`config.mk`:
```
export PLATFORM = ihp-sg13g2
export DESIGN_NAME = ps2_kbd_rx
export DESIGN_NICKNAME = d
export VERILOG_FILES = /design/src/rtl/ps2_kbd_rx_pkg.sv /design/src/rtl/sync_fifo.sv /design/src/rtl/ps2_kbd_rx.sv
export SDC_FILE = /design/constraint.sdc
export NUM_CORES = 1
export LEC_CHECK = 0
export BUFFER_PORTS_ARGS = -buffer_cell sg13g2_buf_2
export CAP_MARGIN = 10
export CORE_UTILIZATION = 39
export DETAILED_ROUTE_END_ITERATION = 16
export PLACE_DENSITY = 0.67
export SETUP_SLACK_MARGIN = 0.5
export SYNTH_ARGS = -nofsm -noshare
export SYNTH_HDL_FRONTEND = slang
export SYNTH_HIERARCHICAL = 1
export SYNTH_SLANG_ARGS = --single-unit
```
`constraint.sdc`:
```
create_clock -name clk -period 2.3 [get_ports clk]
set_clock_uncertainty 0.1 [all_clocks]
set_input_delay 0.345 -clock clk [delete_from_list [all_inputs] [get_ports clk]]
set_output_delay 0.345 -clock clk [all_outputs]
set_load 0.1 [all_outputs]
```
`src/rtl/ps2_kbd_rx_pkg.sv`:
```
// Shared definitions for the PS/2 keyboard receiver: FSM encoding, bus width
// and the frame acceptance rule.
package ps2_kbd_rx_pkg;

  localparam int KBD_DATA_BUS = 8;

  typedef enum logic [1:0] {
    ST_IDLE   = 2'd0,
    ST_DATA   = 2'd1,
    ST_PARITY = 2'd2,
    ST_STOP   = 2'd3
  } ps2_state_t;

  // Odd parity over data+parity, and the stop bit must be high.
  function automatic logic frame_ok(input logic [KBD_DATA_BUS-1:0] data,
                                    input logic parity, input logic stop);
    return ((^data) ^ parity) & stop;
  endfunction

endpackage

```
`src/rtl/sync_fifo.sv`:
```
// Single-clock first-word-fall-through FIFO with full/count; a push while full
// is accepted only when a pop frees a slot in the same cycle.
module sync_fifo #(
  parameter int DW = 8,
  parameter int AW = 3
) (
  input  logic          clk,
  input  logic          rst,
  input  logic          push,
  input  logic [DW-1:0] push_data,
  input  logic          pop,
  output logic [DW-1:0] rd_data,
  output logic          rd_valid,
  output logic          full,
  output logic [AW:0]   count
);

  logic [DW-1:0] mem [2**AW];
  logic [AW:0]   wptr_reg;
  logic [AW:0]   rptr_reg;
  logic          pop_ok;
  logic          push_ok;

  // Pointers carry one extra bit so full and empty are distinguishable.
  assign count    = wptr_reg - rptr_reg;
  assign rd_valid = (count != '0);
  assign full     = count[AW];
  assign pop_ok   = pop & rd_valid;
  assign push_ok  = push & (~full | pop_ok);
  assign rd_data  = rd_valid ? mem[rptr_reg[AW-1:0]] : '0;

  always_ff @(posedge clk) begin
    if (push_ok) mem[wptr_reg[AW-1:0]] <= push_data;
  end

  always_ff @(posedge clk or posedge rst) begin
    if (rst) begin
      wptr_reg <= '0;
      rptr_reg <= '0;
    end else begin
      if (push_ok) wptr_reg <= wptr_reg + 1'b1;
      if (pop_ok)  rptr_reg <= rptr_reg + 1'b1;
    end
  end

endmodule

```
`src/rtl/ps2_kbd_rx.sv`:
```
// PS/2 keyboard receiver: oversamples PS2_CLK/PS2_DAT on the system clock,
// checks each 11-bit frame and queues good scancodes in a FWFT FIFO.
module ps2_kbd_rx
  import ps2_kbd_rx_pkg::*;
#(
  parameter int FIFO_AW        = 3,
  parameter int TIMEOUT_CYCLES = 50000
) (
  input  logic                    clk,
  input  logic                    rst,
  input  logic                    ps2_clk,
  input  logic                    ps2_dat,
  input  logic                    rd_en,
  output logic [KBD_DATA_BUS-1:0] rd_data,
  output logic                    rd_valid,
  output logic [FIFO_AW:0]        count,
  input  logic                    clr_err,
  output logic                    overflow,
  output logic                    frame_err
);

  localparam int TW = $clog2(TIMEOUT_CYCLES);

  logic [1:0]              clk_sync_reg;
  logic [1:0]              dat_sync_reg;
  logic                    clk_prev_reg;
  logic                    fall_edge;
  logic                    dat_s;
  ps2_state_t              state_reg;
  logic [2:0]              bit_cnt_reg;
  logic [KBD_DATA_BUS-1:0] shreg_reg;
  logic                    parity_reg;
  logic [TW-1:0]           idle_cnt_reg;
  logic                    stop_edge;
  logic                    push;
  logic                    frame_bad;
  logic                    fifo_full;
  logic                    drop;
  logic                    overflow_reg;
  logic                    frame_err_reg;

  // Synchronizers reset high so an idle bus produces no spurious edge.
  always_ff @(posedge clk or posedge rst) begin
    if (rst) begin
      clk_sync_reg <= 2'b11;
      dat_sync_reg <= 2'b11;
      clk_prev_reg <= 1'b1;
    end else begin
      clk_sync_reg <= {clk_sync_reg[0], ps2_clk};
      dat_sync_reg <= {dat_sync_reg[0], ps2_dat};
      clk_prev_reg <= clk_sync_reg[1];
    end
  end

  assign fall_edge = clk_prev_reg & ~clk_sync_reg[1];
  assign dat_s     = dat_sync_reg[1];
  assign stop_edge = fall_edge && (state_reg == ST_STOP);
  assign push      = stop_edge && frame_ok(shreg_reg, parity_reg, dat_s);
  assign frame_bad = stop_edge && !frame_ok(shreg_reg, parity_reg, dat_s);

  always_ff @(posedge clk or posedge rst) begin
    if (rst) begin
      state_reg    <= ST_IDLE;
      bit_cnt_reg  <= '0;
      shreg_reg    <= '0;
      parity_reg   <= 1'b0;
      idle_cnt_reg <= '0;
    end else begin
      if (fall_edge || state_reg == ST_IDLE) idle_cnt_reg <= '0;
      else                                   idle_cnt_reg <= idle_cnt_reg + 1'b1;

      if (fall_edge) begin
        case (state_reg)
          ST_IDLE: begin
            if (!dat_s) begin
              state_reg   <= ST_DATA;
              bit_cnt_reg <= '0;
            end
          end
          ST_DATA: begin
            shreg_reg   <= {dat_s, shreg_reg[KBD_DATA_BUS-1:1]};
            bit_cnt_reg <= bit_cnt_reg + 1'b1;
            if (bit_cnt_reg == 3'd7) state_reg <= ST_PARITY;
          end
          ST_PARITY: begin
            parity_reg <= dat_s;
            state_reg  <= ST_STOP;
          end
          ST_STOP:  state_reg <= ST_IDLE;
          default:  state_reg <= ST_IDLE;
        endcase
      end else if (state_reg != ST_IDLE && idle_cnt_reg == TW'(TIMEOUT_CYCLES - 1)) begin
        // Stalled frame: drop the partial byte silently.
        state_reg <= ST_IDLE;
      end
    end
  end

  assign drop = push & fifo_full & ~(rd_en & rd_valid);

  always_ff @(posedge clk or posedge rst) begin
    if (rst) begin
      overflow_reg  <= 1'b0;
      frame_err_reg <= 1'b0;
    end else begin
      if (drop)         overflow_reg  <= 1'b1;
      else if (clr_err) overflow_reg  <= 1'b0;
      if (frame_bad)    frame_err_reg <= 1'b1;
      else if (clr_err) frame_err_reg <= 1'b0;
    end
  end

  assign overflow  = overflow_reg;
  assign frame_err = frame_err_reg;

  sync_fifo #(
    .DW (KBD_DATA_BUS),
    .AW (FIFO_AW)
  ) u_fifo (
    .clk       (clk),
    .rst       (rst),
    .push      (push),
    .push_data (shreg_reg),
    .pop       (rd_en),
    .rd_data   (rd_data),
    .rd_valid  (rd_valid),
    .full      (fifo_full),
    .count     (count)
  );

endmodule

```
Word-level counts from Yosys, hierarchy flattened
Memory sizes are Yosys's and may differ from the RTL's.
Index checks and enable logic that the tools add are counted.

operators by class
  bitwise operators = 11
  equality and inequality tests = 8
  mux-type cells = 14
  divide/modulo/power cells = 0
  multiply operators = 0
  order comparisons = 0
  reduce and logical (&&, ||, !) cells = 18
  shift operators = 0
  add/sub/neg operators = 5

operators with widths
  kind                   count
  $add 16x1->16 const B  1
  $eq 16x16->1 const B   1
  $mux 16                1
  $reduce_bool 2->1      5
  $add 4x1->4 const B    2
  $mux 2                 4
  $mux 8                 1
  $pmux 2 s4             1
  $reduce_xor 8->1       1
  $and 1x1->1            6
  $ne 3x3->1 const B     2
  $pmux 3 s2             1
  $reduce_and 3->1       2
  $mux 1                 5
  $eq 2x2->1 const B     2
  $logic_and 1x1->1      4
  $reduce_and 2->1       2
  $reduce_bool 4->1      1
  $sub 4x4->4            1
  $add 3x1->3 const B    1
  $eq 3x3->1 const B     1
  $mux 3                 1
  $not 1->1              3
  $eq 2x1->1 const B     1
  6 further kinds        6

storage, ports and cells
  output and inout port bits = 15
  memories kept = 1
  input port bits = 6
  bits in registers = 45
  word-level logic and storage cells = 69
  memory bits (read-only) = 0
  latch bits = 0
  memory bits (writable) = 64

memory list
  name        words  width  rd ports  clocked after Yosys merged registers in  write ports  line             text
  u_fifo.mem  8      8      1         0                                        1            sync_fifo.sv:18  logic [DW-1:0] mem [2**AW];

Depth between registers and ports, before layout
Gate-level depths: netlist (run 1).

  word-level depth = 7
  mapped depth = 10
  mapped depth without buffers = 8

Hierarchy
The synthesis (run 1) kept the hierarchy.

modules (own cells, without submodules)
  module      seq. area each (sq um)  cells an instance  area each (sq um)  instances
  sync_fifo   3527.2                  247                6357.7             1
  ps2_kbd_rx  1812.6                  166                3153.4             1

Worst setup path before layout (run 1)
OpenSTA, ideal clock, no wires.

  kind = reg2out
  start point = register u_fifo.rptr_reg[0]
  end point = output rd_data[0]
  path slack = 350 ps
  buffers on the path = 2
  arrival time = 1505 ps
  stages on the path, launching flop included = 6
  data required time = 1855 ps
  path through = dfrbpq_1 -> buf_2 -> buf_2 -> mux4_1 -> nand2_1 -> a21oi_1

on the way
  word-level cells in the longest chain between the ends = 3
  elaborated cells on any way between the ends = 4
  those cells by class = 1 x add/sub; 1 x mux; 1 x reduce/logical; 1 x memory

ends and longest elaborated chain
  element                 line              text
  from (decl)             sync_fifo.sv:20   logic [AW:0] rptr_reg;
  from (signal assigned)  sync_fifo.sv:42   if (pop_ok) rptr_reg <= rptr_reg + 1'b1;
  $sub 4x4->4             sync_fifo.sv:25   assign count = wptr_reg - rptr_reg;
  $reduce_bool 4->1       sync_fifo.sv:26   assign rd_valid = (count != '0);
  $mux 8 *                sync_fifo.sv:30   assign rd_data = rd_valid ? mem[rptr_reg[AW-1:0]] : '0;
  to (decl)               ps2_kbd_rx.sv:14  output logic [KBD_DATA_BUS-1:0] rd_data,

Every way passes the cells marked *; elsewhere a longest branch is shown, timed or not.

Final worst setup path (run 1)
  start point = register u_fifo.rptr_reg[0]
  end point = output rd_data[5]

Same word-level chain as after synthesis.

==> flow_summary.ini, run 1 <==
[sta]
tightest_slew_ps = 411.4
setup_violations = 0
hold_violations = 0
whs_ps = 47.65
relSlewSlack_pct = 83.59
period_needed_ps = 1745
drv_fanout = 1
finalCritPeriodShare_pct = 75.86
rsz0062_at_grt = true
fmax_mhz = 573.1
maxSlewViolCount = 0
finalSetupTns_ps = 0

[die]
row_count = 40
core-area_um2 = 23510
start_util_pct = 40.45
die_h_um = 191.2
die_x_um = 191.2
taps = 0
io_pins = 21
design.die.area_um2 = 36540

[drt]
route.detailed.drc = 0
first_pass_iters = 4
ant_nets = 0
wire_per_inst_um = 26.58
route.vias.total = 3270
drt-initial-drc-count = 146
viasPerCell = 5.903
drt_wl_total_um = 14730

[critical_path]
worstSetupPathType = reg -> out
slowest_stage = mux4_1
r2r_end = u_fifo/mem[3][3]
rr_worst_depth = 8
crit_chain = buf_1 > mux4_1 > nand2_1 > a21oi_2 > buf_4
critPathMaxStageDelay_ps = 290
endpoint_kind = output pin
startpoint_type = flip-flop
path_max_fanout = 8
rr_startpoint = u_fifo/rptr_reg[0]
arrival_ps = 1300
r2r_slack_ps = 600
critPathRequiredTime_ps = 1860

[clock_tree]
ctsHoldBuffers = 0
path_clk_slew_ps = 30
clockBufferDepth = 2
root_buffer = buf_8
h-tree-depth = 4
clk_latency_ps = 300
cts.sinks = 109
tritoncts = built
numCtsBuffers = 17

[finish]
final_common_cell = dfrbpq_1
syn_to_final_growth_pct = 20.56
largest_reg_flops = 64
instances_no_fill = 554
drive_gt1_share_pct = 16.06
final_cell_mix = dfrbpq_1 (100), mux2_1 (73), tiehi (64)
nNetsFinal = 547
num_antenna_cells = 0
fin_util_pct = 48.77

[global_routing]
grt_max_degree = 17
track_usage_pct = 5.699
gr-total-overflow = 0
grt_pass1_wl_um = 23460
antenna_found_initial = 0
grt_pass1_vias = 3514

[hold_path]
min_path_cells = 2
hold_path.class = in -> reg
holdPathEnd = clk_sync_reg[0]
worstHoldStart = ps2_clk

[pwr]
swShare_pct = 27.53
power_mw = 6.958
ir_drop_mv = 4.204
p_int_mw = 5.042
p_sw_mw = 1.915
p_seq_share_pct = 45.4
p_per_area_nw_per_um2 = 606.8
p_leak_nw = 829.8
clockPowerShare_pct = 23.9
p_comb_share_pct = 30.7

[logic_synthesis]
synth_top_flop_cell = dfrbpq_1
synth_seq_cells = 109
yosysWarnings = 4
ys_types = 36
synth_area_um2 = 9511
syn_inst = 413
syn_avg_cell_area_um2 = 23.03
ys_seq_area_share_pct = 56.14

[run_status]
failed_checks = fanout limit
status = finished, violations left

[placement]
place_hpwl_um = 10880
place_inst = 516
io_buffers = 20
gp_congestion = 0.4717

[job]
drv_cap = 0
## Yosys cell counts (2+ instances only)
cell | instances | area share [%]
a21oi_1 | 11 | 1.0
a22oi_1 | 2 | 0.23
and3_1 | 2 | 0.27
and4_1 | 2 | 0.31
buf_1 | 10 | 0.76
buf_2 | 2 | 0.19
buf_4 | 2 | 0.31
buf_8 | 3 | 0.74
dfrbpq_1 | 109 | 56
inv_1 | 18 | 1.0
mux2_1 | 73 | 14
mux4_1 | 16 | 6.4
nand2_1 | 25 | 1.9
nand2b_1 | 14 | 1.3
nand3_1 | 11 | 1.0
nand3b_1 | 5 | 0.67
nand4_1 | 4 | 0.46
nor2_1 | 26 | 2.0
nor2b_1 | 4 | 0.38
nor3_1 | 6 | 0.57
nor4_1 | 4 | 0.46
nor4_2 | 8 | 1.8
o21ai_1 | 5 | 0.48
or4_1 | 2 | 0.31
xnor2_1 | 29 | 4.4
xor2_1 | 10 | 1.5
## worst max-delay path, delay by kind of cell (launching register included)
family,cells,cell delay [ps]
compound gates,1,60
buf+inv,2,330
flops,1,250
mux,1,290
simple gates,1,60
## layer usage
metal / GRT usage (%) / up-vias / wire [um]
Metal2: 13.18 / 1474 / 7543
Metal1: - / 1760 / -
Metal3: 9.897 / 36 / 7004
Metal4: 0.01218 / 0 / 178
Metal5: 0 / - / 0
## power by group through the flow
stage / combinational [mW] / clock (mW) / sequential [mW]
3_3_place_gp: 1.92 / 0 / 3.16
2_1_floorplan: 1.56 / 0 / 3.16
5_1_grt: 2.28 / 1.76 / 3.19
4_1_cts: 2.04 / 1.69 / 3.16
6_report: 2.13 / 1.66 / 3.16
3_5_place_dp: 1.93 / 0 / 3.17
## cells by family after synthesis
family | Yosys count | synth area share [%]
DFF | 109 | 56.14
xor gates and xnor gates | 39 | 5.952
buffers and inverters | 35 | 3.033
muxes | 89 | 20.34
other | 1 | 0.07631
and+or+nand+nor | 119 | 12.27
AOI/OAI and AO/OA | 21 | 2.193
## through the flow
| step | setup WS (ps) | instance area, um^2 |
|---|---|---|
| after global routing | 468.0 | 11470 |
| final | 555.2 | 11470 |
| after CTS | 499.8 | 11280 |
| after floorplan | 405.0 | 10020 |
| after detailed placement | 283.1 | 10280 |
| after global placement | 300.4 | 10280 |
## area by class of cell
type	instances	area [um^2]
clock inverter	3	16.33
tie	64	464.5
inverter	18	101.6
timing repair buffer	63	754.8
sequential	109	5356
fill	1289	12050
multi-input combinational	268	3937
clock buffer	29	836.4
## what timing repair did
item                       in CTS  in global routing
setup buffers                   2                  4
gates cloned                    0                  0
pin swaps                       3                  7
resized for setup              33                 24
setup endpoints to repair      73                 73
## worst max-delay path by stage
stage | to | startpoint | slack (ps)
after global routing | rd_data[7] | u_fifo/rptr_reg[0] | 470
after global placement | u_fifo/mem[7][3] | shreg_reg[5] | 300
after floorplan | rd_data[7] | u_fifo/rptr_reg[1] | 400
after CTS | rd_data[3] | u_fifo/rptr_reg[1] | 500
final | rd_data[5] | u_fifo/rptr_reg[0] | 560
after detailed placement | u_fifo/mem[7][5] | shreg_reg[6] | 280
(Power assumes the default switching activity.)
==> run 2: changes to the inputs <==
--- a/config.mk
+++ b/config.mk
@@ -5,6 +5,7 @@
 export SDC_FILE = /design/constraint.sdc
 export NUM_CORES = 1
 export LEC_CHECK = 0
+export ABC_AREA = 1
 export BUFFER_PORTS_ARGS = -buffer_cell sg13g2_buf_2
 export CAP_MARGIN = 10
 export CORE_UTILIZATION = 39
==> constraint.sdc (replaced) <==
create_clock -name clk -period 1.74 [get_ports clk]
set_clock_uncertainty 0.1 [all_clocks]
set_input_delay 0.261 -clock clk [delete_from_list [all_inputs] [get_ports clk]]
set_output_delay 0.261 -clock clk [all_outputs]
set_load 0.1 [all_outputs]
==> run 2 against run 1 <==
Critical endpoint is now u_fifo/mem[2][6]. Critical path type is now reg -> reg. Via count increased by 46%. Register-to-register slack lost 700 ps. The run ends with fanout limit, setup timing unresolved. Largest power group is now combinational logic. Clock power up 32%.
==> flow_summary.ini, run 2 <==
[finish]
nNetsFinal = 821
final_cell_mix = dfrbpq_1 (95), buf_1 (88), nand2_1 (80)
drive_gt1_share_pct = 28.02
instances_no_fill = 828
num_antenna_cells = 0
largest_reg_flops = 64
final_common_cell = dfrbpq_1
syn_to_final_growth_pct = 41.02
ff_latch_area_um2 = 5365
multi_input_area_um2 = 3943
fill_cells = 1186

[critical_path]
crit_chain = xor2_1 > xnor2_1 > xnor2_1 > xor2_1 > nand2_2 > buf_1 > nor2b_2 > nand2_2 > nor2b_2 > buf_1 > nand3_1 > buf_4 > nand2_1 > nand2_1
rr_worst_depth = 14
timing.critical_path.buf_inv = 3
startpoint_type = flip-flop
crit_family = simple AND/OR/NAND/NOR gates
slowest_stage = dfrbpq_2
rr_startpoint = shreg_reg[2]
critPathRequiredTime_ps = 1820
worstSetupPathType = reg -> reg
critPathMaxStageDelay_ps = 190
path_max_fanout = 8
arrival_ps = 1910
r2r_slack_ps = -100
r2r_end = u_fifo/mem[2][6]
endpoint_kind = flip-flop

[sta]
period_needed_ps = 1836
finalSetupTns_ps = -2293
fmax_mhz = 544.7
hold_violations = 0
drv_fanout = 1
tightest_slew_ps = 303.9
setup_violations = 56
maxSlewViolCount = 0
whs_ps = 92.98
relSlewSlack_pct = 87.88
rsz0062_at_grt = true
finalCritPeriodShare_pct = 105.5
final.setup.worst_slack_ps = -95.80

[global_routing]
antenna_found_initial = 0
gr-total-overflow = 0
grt_pass1_vias = 4673
grt_pass1_wl_um = 31230
track_usage_pct = 7.448
grt_max_degree = 17

[logic_synthesis]
synth.top_cells.by_count = nand2_1 (128), dfrbpq_1 (109), o21ai_1 (63)
syn_inst = 582
yosysMostFrequentCell = nand2_1
syn_avg_cell_area_um2 = 16.37
synth_seq_cells = 109
synth_area_leader_cell = dfrbpq_1
ys_seq_area_share_pct = 56.05
yosys-top-cells-area = dfrbpq_1 (56%), nand2_1 (9.8%), o21ai_1 (6.0%)
synth_top_flop_cell = dfrbpq_1
netlist.area_leader.share_pct = 56.05
yosysWarnings = 4
ys_types = 33
synth_area_um2 = 9527

[die]
io_pins = 21
row_count = 40
die_x_um = 191.3
core-area_um2 = 23590
design.die.area_um2 = 36600
die_h_um = 191.3
taps = 0
start_util_pct = 40.39

[drt]
drt_wl_total_um = 20980
route.detailed.drc = 0
viasPerCell = 5.775
metal3WireLength_um = 8709
wl_metal4_um = 1117
route.vias.total = 4782
wire_per_inst_um = 25.34
drt-initial-drc-count = 299
routedLengthmetal2_um = 11060
first_pass_iters = 5
ant_nets = 0

[clock_tree]
path_clk_slew_ps = 30
numCtsBuffers = 17
clockBufferDepth = 2
clk_latency_ps = 300
cts.sinks = 109
tritoncts = built
root_buffer = buf_8
h-tree-depth = 4

[job]
drv_cap = 0

[placement]
place_hpwl_um = 13720
pre_cts_slack_ps = 16.53
io_buffers = 20
gp_congestion = 0.4506
place_inst = 701

[pwr]
power_mw = 9.955
p_per_area_nw_per_um2 = 740.9
ir_drop_mv = 7.139
p_leak_nw = 752.7

[hold_path]
holdPathEnd = clk_sync_reg[1]
min_path_cells = 0
hold_path.class = reg -> reg
worstHoldStart = clk_sync_reg[0]

[run_status]
failed_checks = fanout limit, setup timing
status = finished, violations left
==> run 2: cell count changes after synthesis, moves of 8 or more <==
cell | before | now
nand2_1 | 25 | 128
mux2_1 | 73 | 5
o21ai_1 | 5 | 63
nand3_1 | 11 | 52
inv_1 | 18 | 41
mux4_1 | 16 | 0
nand2b_1 | 14 | 30
xnor2_1 | 29 | 14
nand2_2 | 0 | 11
nor3_1 | 6 | 15
nor4_2 | 8 | 0
==> run 2: worst max-delay path by stage <==
stage                        from               end  cells past startpoint  slack, ps
5_1_grt              shreg_reg[2]  u_fifo/mem[2][6]                     14       -230
3_5_place_dp           parity_reg  u_fifo/mem[0][5]                     11         20
3_3_place_gp         shreg_reg[7]  u_fifo/mem[0][0]                     11         80
4_1_cts        u_fifo/wptr_reg[1]        rd_data[1]                      8        -80
6_report             shreg_reg[2]  u_fifo/mem[2][6]                     14       -100
2_1_floorplan  u_fifo/wptr_reg[1]        rd_data[0]                      6       -830
==> run 2: logic make-up after synthesis <==
kind of cell           after synthesis  synth area share (%)
AO/OA/AOI/OAI                       90                 8.986
AND/OR/NAND/NOR                    292                 25.86
buffers and inverters               67                 5.332
flip-flops                         109                 56.05
multiplexers                         5                0.9522
XOR/XNOR                            18                 2.742
other                                1               0.07618
==> run 2: layer usage <==
metal	GRT usage, %	share of wire, %	up-vias
Metal1	-	-	2411
Metal5	0	0.44	-
Metal4	0	5.3	6
Metal3	11.28	42	186
Metal2	19.37	53	2179
==> run 2: layout make-up <==
| cell class | count | share of cell area (%) |
|---|---|---|
| clock buffers | 29 | 6.226 |
| clock inverters | 3 | 0.1215 |
| inverters | 46 | 2.471 |
| multi-input cells | 405 | 29.35 |
| flip-flops and latches | 109 | 39.93 |
| tie cells | 64 | 3.457 |
| repair buffers | 172 | 18.45 |
==> run 2: where the power goes <==
group	total (mW)	switching, mW	internal (mW)
sequential	3.79	0.104	3.69
clock	2.19	0.729	1.46
combinational	3.97	2.22	1.76
total	9.95	3.05	6.91
==> run 2: repair_timing <==
action	in CTS	in global routing
hold endpoints to repair	4	0
setup buffers	61	31
resized for setup	111	64
hold buffers	3	0
pin swaps	38	28
endpoints found under the setup margin	94	109
==> run 2: per-stage QoR <==
step	utilization, %	area, um^2
final	56.96	13440
after global routing	56.96	13440
after CTS	54.37	12820
after detailed placement	45.98	10850
after global placement	45.98	10850
after floorplan	-	10090
==> run 3: changes to the inputs <==
--- a/config.mk
+++ b/config.mk
@@ -5,7 +5,6 @@
 export SDC_FILE = /design/constraint.sdc
 export NUM_CORES = 1
 export LEC_CHECK = 0
-export ABC_AREA = 1
 export BUFFER_PORTS_ARGS = -buffer_cell sg13g2_buf_2
 export CAP_MARGIN = 10
 export CORE_UTILIZATION = 39
==> run 3 against run 2 <==
The run ends with fanout limit unresolved. Utilization is 2.7 points lower. Clock-buffer cell count stayed put. Combinational power hardly changed. Via count is 28% lower. Non-clock buffer count is 54 lower. Critical path depth is 4 lower. First-iteration DRC count is 52% lower.
==> flow_summary.ini, run 3 (synthesis results as in run 1) <==
[run_status]
status = finished, violations left
failed_checks = fanout limit

[finish]
fin_util_pct = 54.30
final_common_cell = dfrbpq_1
drive_gt1_share_pct = 22.33
instances_no_fill = 609
nNetsFinal = 602
syn_to_final_growth_pct = 34.24
final_area_um2 = 12770
largest_reg_flops = 64
final_cell_mix = dfrbpq_1 (95), mux2_1 (73), buf_1 (71)
num_antenna_cells = 0

[global_routing]
grt_max_degree = 17
antenna_found_initial = 0
grt_util_metal4_pct = 0.02437
gr-total-overflow = 0
grt.busiest_layer = Metal2
grt_pass1_vias = 3764
metal3_usage_pct = 9.840
grt_util_metal2_pct = 15.07
grt_pass1_wl_um = 25470
track_usage_pct = 6.101

[placement]
place_hpwl_um = 11140
gp_congestion = 0.4705
place_inst = 526
placed_cell_area_um2 = 10930
io_buffers = 20

[sta]
fmax_mhz = 602.4
tightest_slew_ps = 304.8
whs_ps = 92.84
period_needed_ps = 1660
hold_violations = 0
setup_violations = 0
relSlewSlack_pct = 87.84
rsz0062_at_grt = true
finalCritPeriodShare_pct = 95.40
drv_fanout = 1
maxSlewViolCount = 0

[critical_path]
arrival_ps = 1740
endpoint_kind = flip-flop
critPathRequiredTime_ps = 1820
critPathMaxStageDelay_ps = 190
crit_chain = xnor2_1 > xnor2_1 > xnor2_1 > xnor2_1 > and3_2 > buf_2 > nand2_2 > nor4_2 > buf_8 > mux2_1
crit_family = XOR/XNOR gates
worstSetupPathType = reg -> reg
crit_top_cell = xnor2_1
startpoint_type = flip-flop
r2r_slack_ps = 80
slowest_stage = dfrbpq_2
timing.critical_path.buf_inv = 2
path_max_fanout = 8

[drt]
drt_wl_total_um = 16410
wl_metal4_um = 181
first_pass_iters = 4
wire_per_inst_um = 26.95
route.vias.total = 3464
routedLengthmetal2_um = 9176
ant_nets = 0
route.detailed.drc = 0
metal3WireLength_um = 7056
viasPerCell = 5.688
drt-initial-drc-count = 144

[die]
design.die.area_um2 = 36540
die_x_um = 191.2
start_util_pct = 40.45
row_count = 40
io_pins = 21
core-area_um2 = 23510
die_h_um = 191.2
taps = 0

[pwr]
p_leak_nw = 786.2
p_per_area_nw_per_um2 = 807.2
ir_drop_mv = 8.754

[job]
drv_cap = 0

[clock_tree]
numCtsBuffers = 17
clockBufferDepth = 2
clk_latency_ps = 300
path_clk_slew_ps = 30
h-tree-depth = 4
root_buffer = buf_8
cts.sinks = 109
tritoncts = built

[hold_path]
hold_path.class = reg -> reg
## run 3: cell types whose count changed in the layout (fill, tap and decap cells not counted), moves of 17 or more
| cell | before | now |
|---|---|---|
| nand2_2 | 59 | 12 |
| buf_2 | 39 | 17 |
| inv_1 | 38 | 17 |
| o21ai_1 | 63 | 5 |
| nand3_1 | 52 | 11 |
| buf_1 | 88 | 71 |
| nand2_1 | 80 | 13 |
| mux2_1 | 5 | 73 |
## run 3: through the flow
stage          total power [mW]  worst slack [ps]  setup TNS [ps]
6_report                  10.31             80.05               0
5_1_grt                   10.69            -15.42          -36.42
4_1_cts                   9.875             104.0               0
3_5_place_dp              7.242            -4.736          -7.242
3_3_place_gp              7.205             30.98               0
2_1_floorplan             6.417            -85.18           -3315
## run 3: path summary, 6_finish.rpt
path,start,endpoint,cells past startpoint
worst max-delay path,shreg_reg[6],u_fifo/mem[7][0],10
worst min-delay path,dat_sync_reg[0],dat_sync_reg[1],0
worst max register to register,shreg_reg[6],u_fifo/mem[7][0],10
worst min register to register,dat_sync_reg[0],dat_sync_reg[1],0
max in group asynchronous,rst,idle_cnt_reg[1],4
min in group asynchronous,rst,shreg_reg[1],2
## run 3: final cells by class
cell class,count,area (um^2)
tie,64,464.5
fill,1169,10750
multi-input combinational,268,4035
clock inverter,3,16.33
sequential,109,5365
inverter,18,136.1
clock buffer,29,836.4
timing repair buffer,118,1914
## run 3: layer usage
metal	vias to the layer above	share of wire (%)
Metal5	-	0
Metal4	0	1.1
Metal3	25	43
Metal2	1563	56
Metal1	1876	-
## run 3: where the power goes
part	switching, mW	internal, mW	total (mW)
Sequential	0.224	3.92	4.14
Combinational	1.87	2.09	3.97
Clock	0.737	1.46	2.20
Total	2.84	7.47	10.3
## run 3: repair_timing
item	in CTS	in global routing
gates cloned	0	0
setup buffers	32	17
pin swaps	25	29
endpoints found under the setup margin	103	99
hold buffers	2	0
hold endpoints to repair	2	0
resized for setup	43	39
